[src/rtl/codec_spi_arbiter_if.sv]
// Requester and SPI-master side bundle for the codec SPI arbiter.
// master = arbiter side, slave = requesters plus SPI master side.
interface codec_spi_arbiter_if #(
  parameter int NREQ = 2
);
  logic [NREQ-1:0]    req;
  logic [16*NREQ-1:0] req_word;
  logic [NREQ-1:0]    gnt;
  logic               busy;
  logic [15:0]        spi_data;
  logic               spi_trg;
  logic               spi_rdy;
  logic               cs;

  modport master (
    input  req,
    input  req_word,
    input  spi_rdy,
    output gnt,
    output busy,
    output spi_data,
    output spi_trg,
    output cs
  );

  modport slave (
    output req,
    output req_word,
    output spi_rdy,
    input  gnt,
    input  busy,
    input  spi_data,
    input  spi_trg,
    input  cs
  );
endinterface

[src/rtl/codec_spi_arbiter.sv]
// Round-robin arbiter sharing the codec control SPI master.
// Sequences trigger/ready handshake, cs latch pulse and shadow regs.
module codec_spi_arbiter #(
  parameter int NREQ         = 2,
  parameter int LATCH_CYCLES = 1
) (
  input  logic                clk,
  input  logic                reset,
  codec_spi_arbiter_if.master bus,
  input  logic [3:0]          rd_addr,
  output logic [8:0]          rd_data,
  output logic [7:0]          wr_count
);

  localparam int PW = (NREQ > 1) ? $clog2(NREQ) : 1;

  localparam logic [2:0] IDLE   = 3'd0;
  localparam logic [2:0] TRIG   = 3'd1;
  localparam logic [2:0] WAITLO = 3'd2;
  localparam logic [2:0] WAITHI = 3'd3;
  localparam logic [2:0] LATCH  = 3'd4;
  localparam logic [2:0] GAP    = 3'd5;

  localparam logic [3:0] TO_LAST  = 4'd3;
  localparam logic [3:0] LAT_LAST = 4'(LATCH_CYCLES - 1);

  logic [2:0]      state;
  logic [3:0]      cnt;
  logic [PW-1:0]   ptr;
  logic [8:0]      shadow [16];

  logic            sel_hit;
  logic [PW-1:0]   sel_idx;
  logic [NREQ-1:0] sel_oh;
  logic [15:0]     sel_word;
  logic [PW-1:0]   ptr_nxt;

  logic            shadow_we;
  logic [6:0]      waddr;
  logic [8:0]      wdata;

  // First pending requester at or above the pointer, else lowest one.
  always_comb begin
    sel_hit  = 1'b0;
    sel_idx  = '0;
    sel_oh   = '0;
    sel_word = '0;
    for (int i = 0; i < NREQ; i++) begin
      if (!sel_hit && bus.req[i] && i >= int'(ptr)) begin
        sel_hit   = 1'b1;
        sel_idx   = PW'(i);
        sel_oh[i] = 1'b1;
        sel_word  = bus.req_word[16*i +: 16];
      end
    end
    for (int i = 0; i < NREQ; i++) begin
      if (!sel_hit && bus.req[i]) begin
        sel_hit   = 1'b1;
        sel_idx   = PW'(i);
        sel_oh[i] = 1'b1;
        sel_word  = bus.req_word[16*i +: 16];
      end
    end
  end

  assign ptr_nxt = (sel_idx == PW'(NREQ - 1)) ? '0
                 : sel_idx + PW'(1);

  assign waddr     = bus.spi_data[15:9];
  assign wdata     = bus.spi_data[8:0];
  assign shadow_we = (state == LATCH) && (cnt == LAT_LAST);
  assign rd_data   = shadow[rd_addr];

  // Transfer sequencer: grant, trigger, ready handshake, cs latch.
  always_ff @(posedge clk or negedge reset) begin
    if (!reset) begin
      state        <= IDLE;
      cnt          <= '0;
      ptr          <= '0;
      bus.gnt      <= '0;
      bus.busy     <= 1'b0;
      bus.spi_data <= '0;
      bus.spi_trg  <= 1'b0;
      bus.cs       <= 1'b1;
      wr_count     <= '0;
    end else begin
      bus.gnt     <= '0;
      bus.spi_trg <= 1'b0;
      unique case (state)
        IDLE: begin
          cnt <= '0;
          if (bus.spi_rdy && sel_hit) begin
            bus.spi_data <= sel_word;
            bus.gnt      <= sel_oh;
            bus.busy     <= 1'b1;
            ptr          <= ptr_nxt;
            state        <= TRIG;
          end
        end
        TRIG: begin
          bus.spi_trg <= 1'b1;
          cnt         <= '0;
          state       <= WAITLO;
        end
        WAITLO: begin
          if (!bus.spi_rdy || cnt == TO_LAST) begin
            cnt   <= '0;
            state <= WAITHI;
          end else begin
            cnt <= cnt + 4'd1;
          end
        end
        WAITHI: begin
          if (bus.spi_rdy) begin
            bus.cs <= 1'b0;
            cnt    <= '0;
            state  <= LATCH;
          end
        end
        LATCH: begin
          if (cnt == LAT_LAST) begin
            bus.cs   <= 1'b1;
            wr_count <= wr_count + 8'd1;
            cnt      <= '0;
            state    <= GAP;
          end else begin
            cnt <= cnt + 4'd1;
          end
        end
        GAP: begin
          bus.busy <= 1'b0;
          state    <= IDLE;
        end
        default: begin
          bus.cs   <= 1'b1;
          bus.busy <= 1'b0;
          cnt      <= '0;
          state    <= IDLE;
        end
      endcase
    end
  end

  // Shadow copy of the write-only codec registers; addr 15 clears all.
  always_ff @(posedge clk or negedge reset) begin
    if (!reset) begin
      for (int a = 0; a < 16; a++) shadow[a] <= '0;
    end else if (shadow_we) begin
      unique case (1'b1)
        (waddr < 7'd15): shadow[waddr[3:0]] <= wdata;
        (waddr == 7'd15): begin
          for (int a = 0; a < 16; a++) shadow[a] <= '0;
        end
        default: ;
      endcase
    end
  end

endmodule

[src/flat_wrapper.sv]
// flat-port wrapper written by rule: the top's interface ports become plain ports
module codec_spi_arbiter_flat 
#(
  parameter int NREQ         = 2,
  parameter int LATCH_CYCLES = 1
)
  (clk, reset, rd_addr, rd_data, wr_count, bus_req, bus_req_word, bus_spi_rdy, bus_gnt, bus_busy, bus_spi_data, bus_spi_trg, bus_cs);
  codec_spi_arbiter_if #(.NREQ(NREQ)) bus_i ();
  input  logic clk;
  input  logic reset;
  input  logic [3:0] rd_addr;
  output logic [8:0] rd_data;
  output logic [7:0] wr_count;
  input wire logic [$bits(bus_i.req)-1:0] bus_req;
  input wire logic [$bits(bus_i.req_word)-1:0] bus_req_word;
  input wire logic [$bits(bus_i.spi_rdy)-1:0] bus_spi_rdy;
  output wire logic [$bits(bus_i.gnt)-1:0] bus_gnt;
  output wire logic [$bits(bus_i.busy)-1:0] bus_busy;
  output wire logic [$bits(bus_i.spi_data)-1:0] bus_spi_data;
  output wire logic [$bits(bus_i.spi_trg)-1:0] bus_spi_trg;
  output wire logic [$bits(bus_i.cs)-1:0] bus_cs;
  assign bus_i.req = bus_req;
  assign bus_i.req_word = bus_req_word;
  assign bus_i.spi_rdy = bus_spi_rdy;
  assign bus_gnt = bus_i.gnt;
  assign bus_busy = bus_i.busy;
  assign bus_spi_data = bus_i.spi_data;
  assign bus_spi_trg = bus_i.spi_trg;
  assign bus_cs = bus_i.cs;
  codec_spi_arbiter #(.NREQ(NREQ), .LATCH_CYCLES(LATCH_CYCLES)) u_core (.clk(clk), .reset(reset), .bus(bus_i), .rd_addr(rd_addr), .rd_data(rd_data), .wr_count(wr_count));
endmodule
[config.mk]
export PLATFORM = ihp-sg13g2
export DESIGN_NAME = codec_spi_arbiter_flat
export DESIGN_NICKNAME = d
export VERILOG_FILES = /design/src/rtl/codec_spi_arbiter_if.sv /design/src/rtl/codec_spi_arbiter.sv /design/src/flat_wrapper.sv
export SDC_FILE = /design/constraint.sdc
export NUM_CORES = 1
export LEC_CHECK = 0
export ABC_AREA = 1
export BUFFER_PORTS_ARGS = -buffer_cell sg13g2_buf_2
export CORE_MARGIN = 30
export CORE_UTILIZATION = 57
export CTS_CLUSTER_DIAMETER = 120
export DETAILED_ROUTE_END_ITERATION = 6
export PLACE_DENSITY_LB_ADDON = 0.15
export REMOVE_ABC_BUFFERS = 1
export SLEW_MARGIN = 20
export SYNTH_ARGS = -nofsm -noshare
export SYNTH_HDL_FRONTEND = slang
export SYNTH_SLANG_ARGS = --single-unit
[constraint.sdc]
create_clock -name clk -period 1.39 [get_ports clk]
set_input_delay 0 -clock clk [delete_from_list [all_inputs] [get_ports clk]]
set_output_delay 0 -clock clk [all_outputs]
set_load 0.02 [all_outputs]
-- Yosys cells after proc, flatten, opt, wreduce, memory -nomap -nowiden
Cells that the tools add are included.
- $add $sub $neg: 3
- multiply operators: 0
- divide/modulo/power cells: 0
- $lt $le $gt $ge: 5
- equal/unequal tests: 11
- shifts and indexed selects: 0
- muxes and demuxes: 38
- bitwise gates (word level): 5
- reductions and logical operators: 24
- operator list (cell ; number):
    one-hot mux 144 bit (2 select lines) ; 1
    bitwise mux 144 bit ; 1
    2-to-1 mux 16 bit ; 4
    binary-select mux 9 bit (select 4 bit) ; 1
    demux 9 bit (select 4 bit) ; 1
    2-to-1 mux 9 bit ; 3
    one-hot mux 4 bit (4 select lines) ; 1
    one-hot mux 3 bit (5 select lines) ; 1
    2-to-1 mux 1 bit ; 14
    2-to-1 mux 3 bit ; 4
    2-to-1 mux 4 bit ; 3
    greater-or-equal comparator 5 bit, second input constant ; 2
    NOT 4 -> 5 bit ; 2
    AND reduction 2 bit ; 5
    adder 8 x 1 -> 8 bit, second input constant ; 1
    OR reduction 4 bit ; 2
    == test 7 x 4 -> 1 bit, second input constant ; 1
    logical AND 1 bit ; 7
    < comparator 7 x 4 -> 1 bit, second input constant ; 1
    == test 3 x 2 -> 1 bit, second input constant ; 2
    == test 3 bit, second input constant ; 2
    < comparator 5 x 1 -> 1 bit, second input constant ; 1
    adder 4 x 1 -> 4 bit, second input constant ; 1
    == test 4 x 2 -> 1 bit, second input constant ; 1
    other kinds (16) ; 24
- flip-flop bits (word level): 181
- latch bits: 0
- RAM bits: 0
- memory bits (read-only): 0
- bits of input ports: 41
- output and inout port bits: 38
- word-level logic and storage cells: 111
- memories kept: 0

-- Longest topological paths before layout
Gate-level depths: netlist of run 1.
- depth after elaboration: 15
- gate-level depth with buffers: 12
- mapped depth without buffers: 8

-- Worst setup path before layout of run 1
No wires, ideal clock.
- kind: flip-flop to flip-flop
- start point: register u_core.state[1]
- end point: register u_core.shadow[100] in the netlist's numbering
- library setup time: 119 ps
- arrival: 1047 ps
- required time: 1271 ps
- slack: 224 ps
- stages on the path, launching flop included: 13
- buffers on the path: 4
- clock period less this slack: 1166 ps
- cells stage by stage: dfrbpq_1 > buf_4 > nor2_2 > nand2_2 > nor2_2 > buf_8 > nand2_2 > inv_2 > buf_2 > o21ai_1 > buf_2 > nand2_1 > nand2_1
- cells in the longest elaborated chain, start to end: 3
- ends and longest elaborated chain (element ; line ; text):
    from (decl) ; codec_spi_arbiter.sv:27 ; logic [2:0] state;
    from (signal assigned) ; codec_spi_arbiter.sv:77 ; state <= IDLE;
    from (signal assigned) ; codec_spi_arbiter.sv:97 ; state <= TRIG;
    from (signal assigned) ; codec_spi_arbiter.sv:103 ; state <= WAITLO;
    == test 3 bit ; codec_spi_arbiter.sv:71 ; assign shadow_we = (state == LATCH) && (cnt == LAT_LAST);
    logical AND 1 bit ; codec_spi_arbiter.sv:71 ;
    AND reduction 2 bit (no source line) ; - ;
    to (signal, indexed assignment) ; codec_spi_arbiter.sv:150 ; (waddr < 7'd15): shadow[waddr[3:0]] <= wdata;
    to (decl) ; codec_spi_arbiter.sv:30 ; logic [8:0] shadow [16];
No other way between the ends.
A chain may end at the register's enable or synchronous reset.

-- Worst setup path in the final report of run 1
- start point: register u_core.state[0]
- end point: register, netlist name u_core.bus.spi_data[8]
- cells in the longest elaborated chain, start to end: 2
- ends and longest elaborated chain (element ; line ; text):
    logical NOT 3 bit ; codec_spi_arbiter.sv:89 ; unique case (state)
    AND reduction 2 bit (no source line) ; - ;
No other way between the ends.

==> results of run 1 <==
power breakdown:
group	internal, mW	switching [mW]	total (mW)
sequential	8.32	0.427	8.75
combinational	0.978	1.72	2.70
clock	3.44	1.68	5.12
total	12.7	3.83	16.6
placed cells by master (no fill, tap or decap), types with 5 or more instances in the layout:
master	count
a22oi_1	16
dfrbpq_1	181
a21oi_1	17
buf_2	110
dlygate4sd3_1	40
inv_1	84
nand3_1	83
xnor2_1	5
nand2_1	538
nand2b_1	30
o21ai_1	50
nand3b_1	23
buf_16	16
nor2b_1	22
buf_1	115
nor2_1	58
buf_8	38
registers in the layout (all words and copies together) (netlist names):
name	count
u_core.bus.busy	1
u_core.wr_count	8
u_core.bus.spi_trg	1
u_core.bus.spi_data	16
u_core.shadow	144
u_core.state	3
u_core.bus.gnt	2
u_core.cnt	4
u_core.ptr	1
u_core.bus.cs	1
area by class of cell:
class	count	area (um2)	share of cell area, %
timing repair buffer	272	2633	12.90
sequential	181	8867	43.43
clock buffer	49	1504	7.368
inverter	74	404.6	1.982
clock inverter	11	59.88	0.2933
multi-input combinational	863	6947	34.03
worst paths after layout:
check                                                     end  slack, ns  cells past startpoint                          from
min reg2reg                      u_core.shadow[5]$_DFFE_PN0P_       0.27                      1  u_core.shadow[5]$_DFFE_PN0P_
max reg2reg                u_core.bus.spi_data[8]$_DFFE_PN0P_       0.04                      7   u_core.state[0]$_DFFE_PN0P_
max in group asynchronous      u_core.shadow[118]$_DFFE_PN0P_       0.58                      4                         reset
max                        u_core.bus.spi_data[8]$_DFFE_PN0P_       0.04                      7   u_core.state[0]$_DFFE_PN0P_
min in group asynchronous      u_core.shadow[130]$_DFFE_PN0P_       0.25                      2                         reset
min                        u_core.bus.spi_data[7]$_DFFE_PN0P_       0.19                      4               bus_req_word[7]
what timing repair did:
item,CTS,global route
setup endpoints to repair,0,104
gates resized for setup,0,24
endpoints found under the hold margin,25,0
setup buffers,0,3
hold buffers,40,0
through the flow:
| stage | TNS, ns | setup WS (ns) |
|---|---|---|
| 3_3_place_gp | 0 | 0.1172 |
| 3_5_place_dp | 0 | 0.07446 |
| 6_report | 0 | 0.04362 |
| 5_1_grt | -0.002225 | -0.001519 |
| 4_1_cts | 0 | 0.01818 |
| 2_1_floorplan | -4.352 | -0.1778 |
metal layers:
layer / up-vias / share of wire [%]
Metal1: 4365 / -
Metal2: 3937 / 51
Metal3: 230 / 45
Metal4: 2 / 4.1
Metal5: - / 0.029
logic make-up (layout without fill, tap and decap cells):
logic type,count (synthesis),in the layout
and+or+nand+nor,773,773
DFF,181,181
buffers and inverters,161,406
AOI/OAI and AO/OA,83,83
xor gates and xnor gates,7,7
worst register-to-register path, stage delays in order (launching register included):
cell,delay [ns]
dfrbpq_1,0.21
nor2_1,0.10
nand2_1,0.09
nand2b_2,0.14
nor2_2,0.15
nand2_1,0.09
dlygate4sd3_1,0.40
nand2_1,0.05
==> run_results.csv, run 1 <==
group,metric,value,unit
power,power,16.57,mW
logic_synthesis,yosys.area_share.simple,35.79,%
placement,io_buffer_count,78,
sta,holdWs,0.1857,ns
placement,dpl.cell_count,1347,
grt,grt_usage,9.227,%
logic_synthesis,yosysSeqAreaShare,52.42,%
grt,grt_use_metal4,0.4172,%
clock_network,cts_tree,"built",
drt,drtAntennaViolNets,0,
drt,wl,37380,um
sta,period_share,96.86,%
floorplan,ios,79,
setup_path,worst-path-buf-inv,1,
setup_path,crit_type,"reg -> reg",
drt,vias,8534,
floorplan,initial_core_util,57.87,%
cells_and_area,drive_gt1_share,12.28,%
logic_synthesis,synthTopCellsByArea,"dfrbpq_1 (52%), nand2_1 (23%), nand3_1 (4.5%)",
logic_synthesis,synth_compound_area_share,4.620,%
placement,place_area,0.01812,mm2
setup_path,max_stage_delay,0.40,ns
floorplan,die_h,232.3,um
setup_path,cpMaxStageDelayCell,"dlygate4sd3_1",
drt,first_pass_iters,4,
grt,grt_use_metal2,22.14,%
setup_path,crit_top_cell,"nand2_1",
logic_synthesis,muxShareOfSynthArea,0,%
grt,antenna_found_initial,0,
setup_path,worstPathMaxFanout,7,
setup_path,critPathTopFamily,"simple AND/OR/NAND/NOR gates",
floorplan,die_x,232.3,um
drt,metal4_length,1535,um
drt,wl_per_cell,25.78,um
cells_and_area,final_util,69.84,%
logic_synthesis,syn_area_per_cell,14.04,um2
logic_synthesis,ys_ff_latch,181,
setup_path,worst_setup_path_start_kind,"flop",
worst_hold_path,min_path_type,"in -> reg",
cells_and_area,final_cells,1450,
logic_synthesis,yosysWarnings,1,
logic_synthesis,synth_comb_area_leader,"simple AND/OR/NAND/NOR gates",
logic_synthesis,yosysTopAreaCell,"dfrbpq_1",
power,ir_drop,15060,uV
power,cellLeakagePower,679.9,nW
grt,grt_pass1_wl,58680,um
cells_and_area,area_growth,20.69,%
status,status,"complete, but fails checks",
power,power_density,811.5,mW/mm2
clock_network,clkTransAtPathRegs,0.03,ns
clock_network,clock_sinks,181,
sta,grt_setup_unrepaired,"yes",
clock_network,numCtsBuffers,49,
sta,finClkSkew,0.005029,ns
logic_synthesis,syn-instance-count,1205,
placement,gp_congestion,0.5632,
sta,slew_headroom,88.16,%
sta,hold_viol,0,
grt,grt-busiest-layer,"Metal2",
setup_path,cp.arrival,1.60,ns
clock_network,clock-root-buffer,"buf_8",
logic_synthesis,synth-xor-area-share,0.6007,%
grt,grt_pass1_vias,8774,
setup_path,cp-end-kind,"flop",
sta,drv_fanout,1,
placement,place_hpwl,27130,um
setup_path,required,1.65,ns
logic_synthesis,synth.most_common_cell,"nand2_1",
grt,grt_max_degree,17,
logic_synthesis,synth_top_area_share,52.42,%
clock_network,clockBufferDepth,3,
cells_and_area,nets,1482,
setup_path,path_cells,"nor2_1, nand2_1, nand2b_2, nor2_2, nand2_1, dlygate4sd3_1, nand2_1",
floorplan,coreArea,0.02923,mm2
sta,slew_viol_final,0,
cells_and_area,antenna_cells,0,
clock_network,htree_num_levels,5,
drt,wl_metal3,16950,um
drt,drt_iter0_markers,439,
status,violations,"fanout limit",
drt,drc,0,
grt,grt-ovfl-total,0,
grt,groute.layer.metal3.usage,15.12,%
sta,setup_violations,0,
clock_network,clkLatencyLatePin,0.38,ns
logic_synthesis,ys.flop_type,"dfrbpq_1",
logic_synthesis,ys_types,24,
run,maxCapViolations,0,
logic_synthesis,synth_area,0.01692,mm2
drt,drt-metal2-wl,18890,um
cells_and_area,finalInstanceArea,0.02042,mm2
sta,tightest_slew,0.2969,ns
floorplan,nWellTaps,0,
cells_and_area,fillCellCount,1392,
sta,max_freq,742.7,MHz
logic_synthesis,synth_common_cells,"nand2_1 (538), dfrbpq_1 (181), nand3_1 (83)",
floorplan,die_area,0.05395,mm2
sta,period_needed,1.346,ns
floorplan,rows,45,
drt,via_per_inst,5.886,
No activity file was read; power rests on OpenSTA's default activity.
==> run 2, diff against run 1 <==
- CORE_ASPECT_RATIO: unset -> 0.5
==> run 2 against run 1 <==
  * The flow still finishes with violations (fanout limit)
  * Die area up 2.3%
  * Cell area rose by 0.52%
  * Utilization down 0.13 points
  * Critical path depth up 2
  * Via count increased by 0.46%
==> run_results.csv, run 2 (same netlist as run 1, synthesis figures left out) <==
group,metric,value,unit
floorplan,die_h,181.8,um
sta,setup_violations,0,
setup_path,r2r-end,"u_core.shadow[85]$_DFFE_PN0P_",
sta,holdWs,0.06540,ns
grt,grt_max_degree,17,
floorplan,ios,79,
cells_and_area,final_common_cell,"nand2_1",
cells_and_area,area_growth,21.32,%
sta,slew_headroom,85.79,%
floorplan,die_area,0.05520,mm2
grt,grt_usage,9.414,%
grt,grt_pass1_vias,8832,
power,ir_drop,22690,uV
setup_path,cp.arrival,1.59,ns
setup_path,critPathTopFamily,"simple AND/OR/NAND/NOR gates",
clock_network,clkTransAtPathRegs,0.03,ns
setup_path,r2r_cells,9,
worst_hold_path,min_path_type,"in -> async",
power,combPwrFrac,16.5,%
drt,wl,39970,um
placement,gp_congestion,0.5194,
cells_and_area,antenna_cells,0,
cells_and_area,drive_gt1_share,13.06,%
setup_path,worst_setup_path_start_kind,"flop",
placement,io_buffer_count,78,
setup_path,worstPathMaxFanout,7,
cells_and_area,top_register,"u_core.shadow",
power,clkPwrFrac,30.9,%
floorplan,rows,32,
power,p_int,12.77,mW
cells_and_area,largest_reg_flops,144,
sta,period_share,97.04,%
drt,first_pass_iters,4,
setup_path,max_stage_delay,0.21,ns
floorplan,coreArea,0.02944,mm2
setup_path,ff2ff_setup_slack,0.04,ns
cells_and_area,final_cell_mix,"nand2_1 (536), dfrbpq_1 (179), buf_1 (128)",
sta,setup_slack,0.04118,ns
setup_path,worst-path-buf-inv,2,
sta,slew_viol_final,0,
sta,finalSetupTns,0,ns
drt,vias,8573,
status,status,"complete, but fails checks",
drt,metal4_length,1806,um
power,cellLeakagePower,685.0,nW
sta,max_freq,741.4,MHz
power,seq_power_share,52.6,%
power,power_density,818.1,mW/mm2
sta,hold_viol,0,
grt,grt_pass1_wl,61020,um
grt,antenna_found_initial,0,
sta,drv_fanout,1,
cells_and_area,fillCellCount,1419,
drt,drc,0,
sta,tightest_slew,0.3562,ns
drt,drt_iter0_markers,435,
cells_and_area,ff_latch_area,0.008871,mm2
setup_path,cpMaxStageDelayCell,"o21ai_1",
floorplan,initial_core_util,57.46,%
clock_network,htree_num_levels,5,
placement,preCtsSetupSlack,-0.01125,ns
cells_and_area,multi_input_area,0.006976,mm2
power,p_sw,4.023,mW
setup_path,r2r_start,"u_core.cnt[2]$_DFFE_PN0P_",
clock_network,clkLatencyLatePin,0.37,ns
floorplan,die_x,303.6,um
placement,place_area,0.01816,mm2
drt,drtAntennaViolNets,0,
clock_network,clock-root-buffer,"buf_8",
cells_and_area,finalInstanceArea,0.02052,mm2
sta,finClkSkew,0.006033,ns
clock_network,clock_sinks,181,
setup_path,crit_type,"reg -> reg",
placement,place_hpwl,29440,um
drt,drt-metal2-wl,19710,um
setup_path,crit_cells,9,
cells_and_area,reg_top3,"u_core.shadow: 144 flops, u_core.bus.spi_data: 16 flops, u_core.wr_count: 8 flops",
clock_network,cts_tree,"built",
status,violations,"fanout limit",
drt,via_per_inst,5.864,
setup_path,path_cells,"nor2_1, nand2_2, nor2_2, nand2_2, inv_2, o21ai_1, buf_2, nand2_1, nand2_1",
drt,wl_per_cell,27.34,um
floorplan,nWellTaps,0,
clock_network,numCtsBuffers,49,
sta,period_needed,1.349,ns
cells_and_area,final_util,69.72,%
setup_path,required,1.64,ns
grt,grt-ovfl-total,0,
drt,wl_metal3,18450,um
setup_path,cp-end-kind,"flop",
cells_and_area,nets,1494,
power,p_sw_share,23.96,%
run,maxCapViolations,0,
clock_network,clockBufferDepth,3,
## run 2: changes by cell type in the layout (fill, tap and decap cells not counted)
cell	change
dlygate4sd3_1	-4
buf_8	-1
nor2b_2	+4
buf_4	+6
nand2_1	-2
nor2_2	+2
nand2_2	+2
buf_2	-2
nor2_1	-2
nor2b_1	-4
buf_1	+13
dfrbpq_2	+2
dfrbpq_1	-2
## run 2: worst reg2reg max path, stage by stage, from the launching register on
cell	delay (ns)
dfrbpq_1	0.19
nor2_1	0.12
nand2_2	0.09
nor2_2	0.10
nand2_2	0.11
inv_2	0.11
o21ai_1	0.21
buf_2	0.16
nand2_1	0.06
nand2_1	0.07
## run 2: metrics by stage
step                power [mW]  cells
floorplan                10.09   1118
global placement         11.41   1357
detailed placement       11.48   1357
CTS                      16.67   1454
global route             17.40   1462
finish                   16.79   1462
## run 2: what timing repair did
item                                   CTS  global route
endpoints found under the hold margin   21             0
hold buffers                            36             0
gates resized for setup                  3            40
gates cloned                             0             0
pin swaps                                1             4
setup endpoints to repair               15           144
setup buffers                            1             8
## run 2: worst max path at each step
stage	from	end	slack, ns
after global routing	u_core.cnt[3]$_DFFE_PN0P_	u_core.shadow[14]$_DFFE_PN0P_	-0.04
final	u_core.cnt[2]$_DFFE_PN0P_	u_core.shadow[85]$_DFFE_PN0P_	0.04
after detailed placement	u_core.cnt[0]$_DFFE_PN0P_	u_core.shadow[22]$_DFFE_PN0P_	-0.01
after global placement	u_core.cnt[0]$_DFFE_PN0P_	u_core.shadow[131]$_DFFE_PN0P_	0.11
after CTS	u_core.cnt[0]$_DFFE_PN0P_	u_core.shadow[65]$_DFFE_PN0P_	0.004
after floorplan	u_core.state[1]$_DFFE_PN0P_	u_core.shadow[0]$_DFFE_PN0P_	-0.18
## run 2: final cells by class
class	instances	share of cell area, %
Sequential cell	181	43.22
Multi-Input combinational cell	863	33.99
Timing Repair Buffer	284	13.19
Clock buffer	49	7.329
Inverter	74	1.972
Clock inverter	11	0.2918
## run 2: per-layer routing
layer   track usage (%)  vias up  part of all wire, %
Metal5                0        -                    0
Metal4           0.4638        0                  4.5
Metal3            15.82      236                   46
Metal2            22.05     3938                   49
Metal1                -     4399                    -
## run 2: power by group through the flow
stage                     Combinational, mW  Sequential [mW]  Clock [mW]
final                                  2.77             8.84        5.18
after global routing                   3.07             8.91        5.41
after CTS                              2.69             8.82        5.16
after detailed placement               2.60             8.88           0
after global placement                 2.55             8.85           0
after floorplan                        1.09             9.01           0
==> run 3, diff against run 2 <==
- CORE_UTILIZATION: 57 -> 50
- REMOVE_ABC_BUFFERS: 1 -> unset
==> run 3 against run 2 <==
  * The run still ends with fanout limit unresolved
  * Routed wire length shrank 3.4%
  * Count of clock-buffer cells in the layout is the same
  * Highest routed layer is now Metal5
  * Maximum frequency grew 0.94%
  * Register-to-register slack is essentially flat
  * Flip-flop and latch count is the same
==> run_results.csv, run 3 (same netlist as run 1, synthesis figures left out) <==
group,metric,value,unit
power,power_density,817.5,mW/mm2
clock_network,clock-root-buffer,"buf_8",
setup_path,path_cells,"nor2_2, nand2_2, nor2_2, nand2_2, inv_2, buf_2, o21ai_1, buf_4, nand2_1, nand2_1",
power,clkPwrFrac,31.0,%
sta,drv_fanout,1,
grt,grt_max_degree,17,
setup_path,cp.arrival,1.58,ns
sta,setup_violations,0,
clock_network,clock_sinks,181,
setup_path,max_stage_delay,0.21,ns
clock_network,cts_tree,"built",
setup_path,r2r_start,"u_core.state[0]$_DFFE_PN0P_",
sta,finClkSkew,0.008656,ns
cells_and_area,final_util,61.05,%
power,seq_power_share,53.2,%
drt,drt_iter0_markers,400,
sta,grt_setup_unrepaired,"yes",
placement,place_hpwl,29270,um
drt,wl_per_cell,26.70,um
worst_hold_path,min_path_type,"in -> reg",
setup_path,cpMaxStageDelayCell,"dfrbpq_1",
clock_network,clkLatencyLatePin,0.37,ns
drt,vias,8402,
power,ir_drop,29300,uV
worst_hold_path,worstHoldStart,"bus_req_word[3]",
floorplan,ios,79,
floorplan,coreArea,0.03337,mm2
power,cellLeakagePower,926.3,nW
drt,wl,38610,um
drt,wl_metal3,18620,um
sta,slew_headroom,89.89,%
power,p_sw_share,23.61,%
grt,grt_pass1_vias,8635,
clock_network,clkTransAtPathRegs,0.03,ns
status,violations,"fanout limit",
floorplan,nWellTaps,0,
sta,max_freq,748.4,MHz
sta,slew_viol_final,0,
setup_path,cp-end-kind,"flop",
sta,period_share,96.13,%
logic_synthesis,syn_nets,1246,
status,status,"complete, but fails checks",
drt,first_pass_iters,5,
cells_and_area,reg_top3,"u_core.shadow: 144 flops, u_core.bus.spi_data: 16 flops, u_core.wr_count: 8 flops",
drt,drt-metal2-wl,19380,um
power,combPwrFrac,15.8,%
setup_path,crit_type,"reg -> reg",
floorplan,die_h,190.1,um
cells_and_area,largest_reg_flops,144,
run,maxCapViolations,0,
grt,antenna_found_initial,0,
sta,tightest_slew,0.2535,ns
cells_and_area,nets,1478,
placement,gp_congestion,0.5244,
sta,setup_slack,0.05375,ns
clock_network,clockBufferDepth,3,
power,p_int,12.72,mW
grt,grt_pass1_wl,59120,um
sta,period_needed,1.336,ns
cells_and_area,final_cells,1446,
clock_network,htree_num_levels,5,
cells_and_area,final_common_cell,"nand2_1",
setup_path,required,1.64,ns
placement,dpl.cell_count,1346,
drt,via_per_inst,5.811,
drt,drc,0,
floorplan,initial_core_util,50.69,%
sta,finalSetupTns,0,ns
setup_path,worstPathMaxFanout,8,
drt,drtAntennaViolNets,0,
cells_and_area,antenna_cells,0,
cells_and_area,final_cell_mix,"nand2_1 (538), dfrbpq_1 (181), buf_1 (111)",
cells_and_area,area_growth,20.45,%
power,p_sw,3.933,mW
floorplan,die_area,0.06084,mm2
grt,grt-ovfl-total,0,
drt,metal4_length,598,um
cells_and_area,drive_gt1_share,12.79,%
placement,preCtsSetupSlack,-0.008990,ns
cells_and_area,fillCellCount,1789,
floorplan,rows,34,
sta,hold_viol,0,
setup_path,crit_path_start,"u_core.state[0]$_DFFE_PN0P_",
clock_network,numCtsBuffers,49,
grt,grt_usage,8.242,%
placement,io_buffer_count,78,
cells_and_area,top_register,"u_core.shadow",
floorplan,die_x,320.1,um
setup_path,worst_setup_path_start_kind,"flop",
run 3: cell count changes in the layout (fill, tap and decap cells not counted), sizes merged:
cell and change:
buf -16
run 3: critical path, delay by kind of cell, from the launching register on:
kind                   cells  cell delay (ns)
AO/OA/AOI/OAI              1             0.16
buffers and inverters      3             0.39
flip-flops                 1             0.21
AND/OR/NAND/NOR            6             0.47
run 3: layout make-up:
type	count	area [um2]	area share [%]
sequential	181	8867	43.52
multi-input combinational	863	6960	34.16
timing repair buffer	268	2580	12.66
clock buffer	49	1504	7.382
inverter	74	404.6	1.986
clock inverter	11	59.88	0.2939
run 3: path summary, 6_finish.rpt:
path,endpoint,slack (ns),cells after the start
setup / recovery,u_core.shadow[121]$_DFFE_PN0P_,0.05,10
hold / removal,u_core.bus.spi_data[3]$_DFFE_PN0P_,0.18,4
setup reg to reg,u_core.shadow[121]$_DFFE_PN0P_,0.05,10
hold reg to reg,u_core.shadow[4]$_DFFE_PN0P_,0.28,1
max in group asynchronous,u_core.shadow[43]$_DFFE_PN0P_,0.59,4
min in group asynchronous,u_core.bus.spi_data[8]$_DFFE_PN0P_,0.38,3
run 3: power groups by stage:
stage                     Combinational, mW  Sequential (mW)  Clock, mW
after floorplan                        1.51             8.77          0
after global placement                 2.49             8.89          0
after detailed placement               2.54             8.91          0
after CTS                              2.62             8.86       5.19
after global routing                   2.91             8.94       5.42
final                                  2.63             8.86       5.17
run 3: repair_timing:
action | 4_1_cts | 5_1_grt
endpoints found under the hold margin | 22 | 0
pin swaps | 0 | 1
setup buffers | 0 | 4
endpoints found under the setup margin | 3 | 103
hold buffers | 36 | 0
resized for setup | 1 | 32
run 3: metrics by stage:
stage	total power, mW	cell area [um2]	hold WS (ns)
6_report	16.66	20380	0.1810
5_1_grt	17.28	20380	0.1568
4_1_cts	16.66	20250	0.1528
3_5_place_dp	11.45	18090	0.1743
3_3_place_gp	11.38	18090	0.1687
2_1_floorplan	10.28	16920	0.09701
run 3: per-layer routing:
layer	GRT usage [%]	part of all wire, %
Metal5	0	0.041
Metal2	18.92	50
Metal3	14.47	48
Metal4	0.007029	1.5
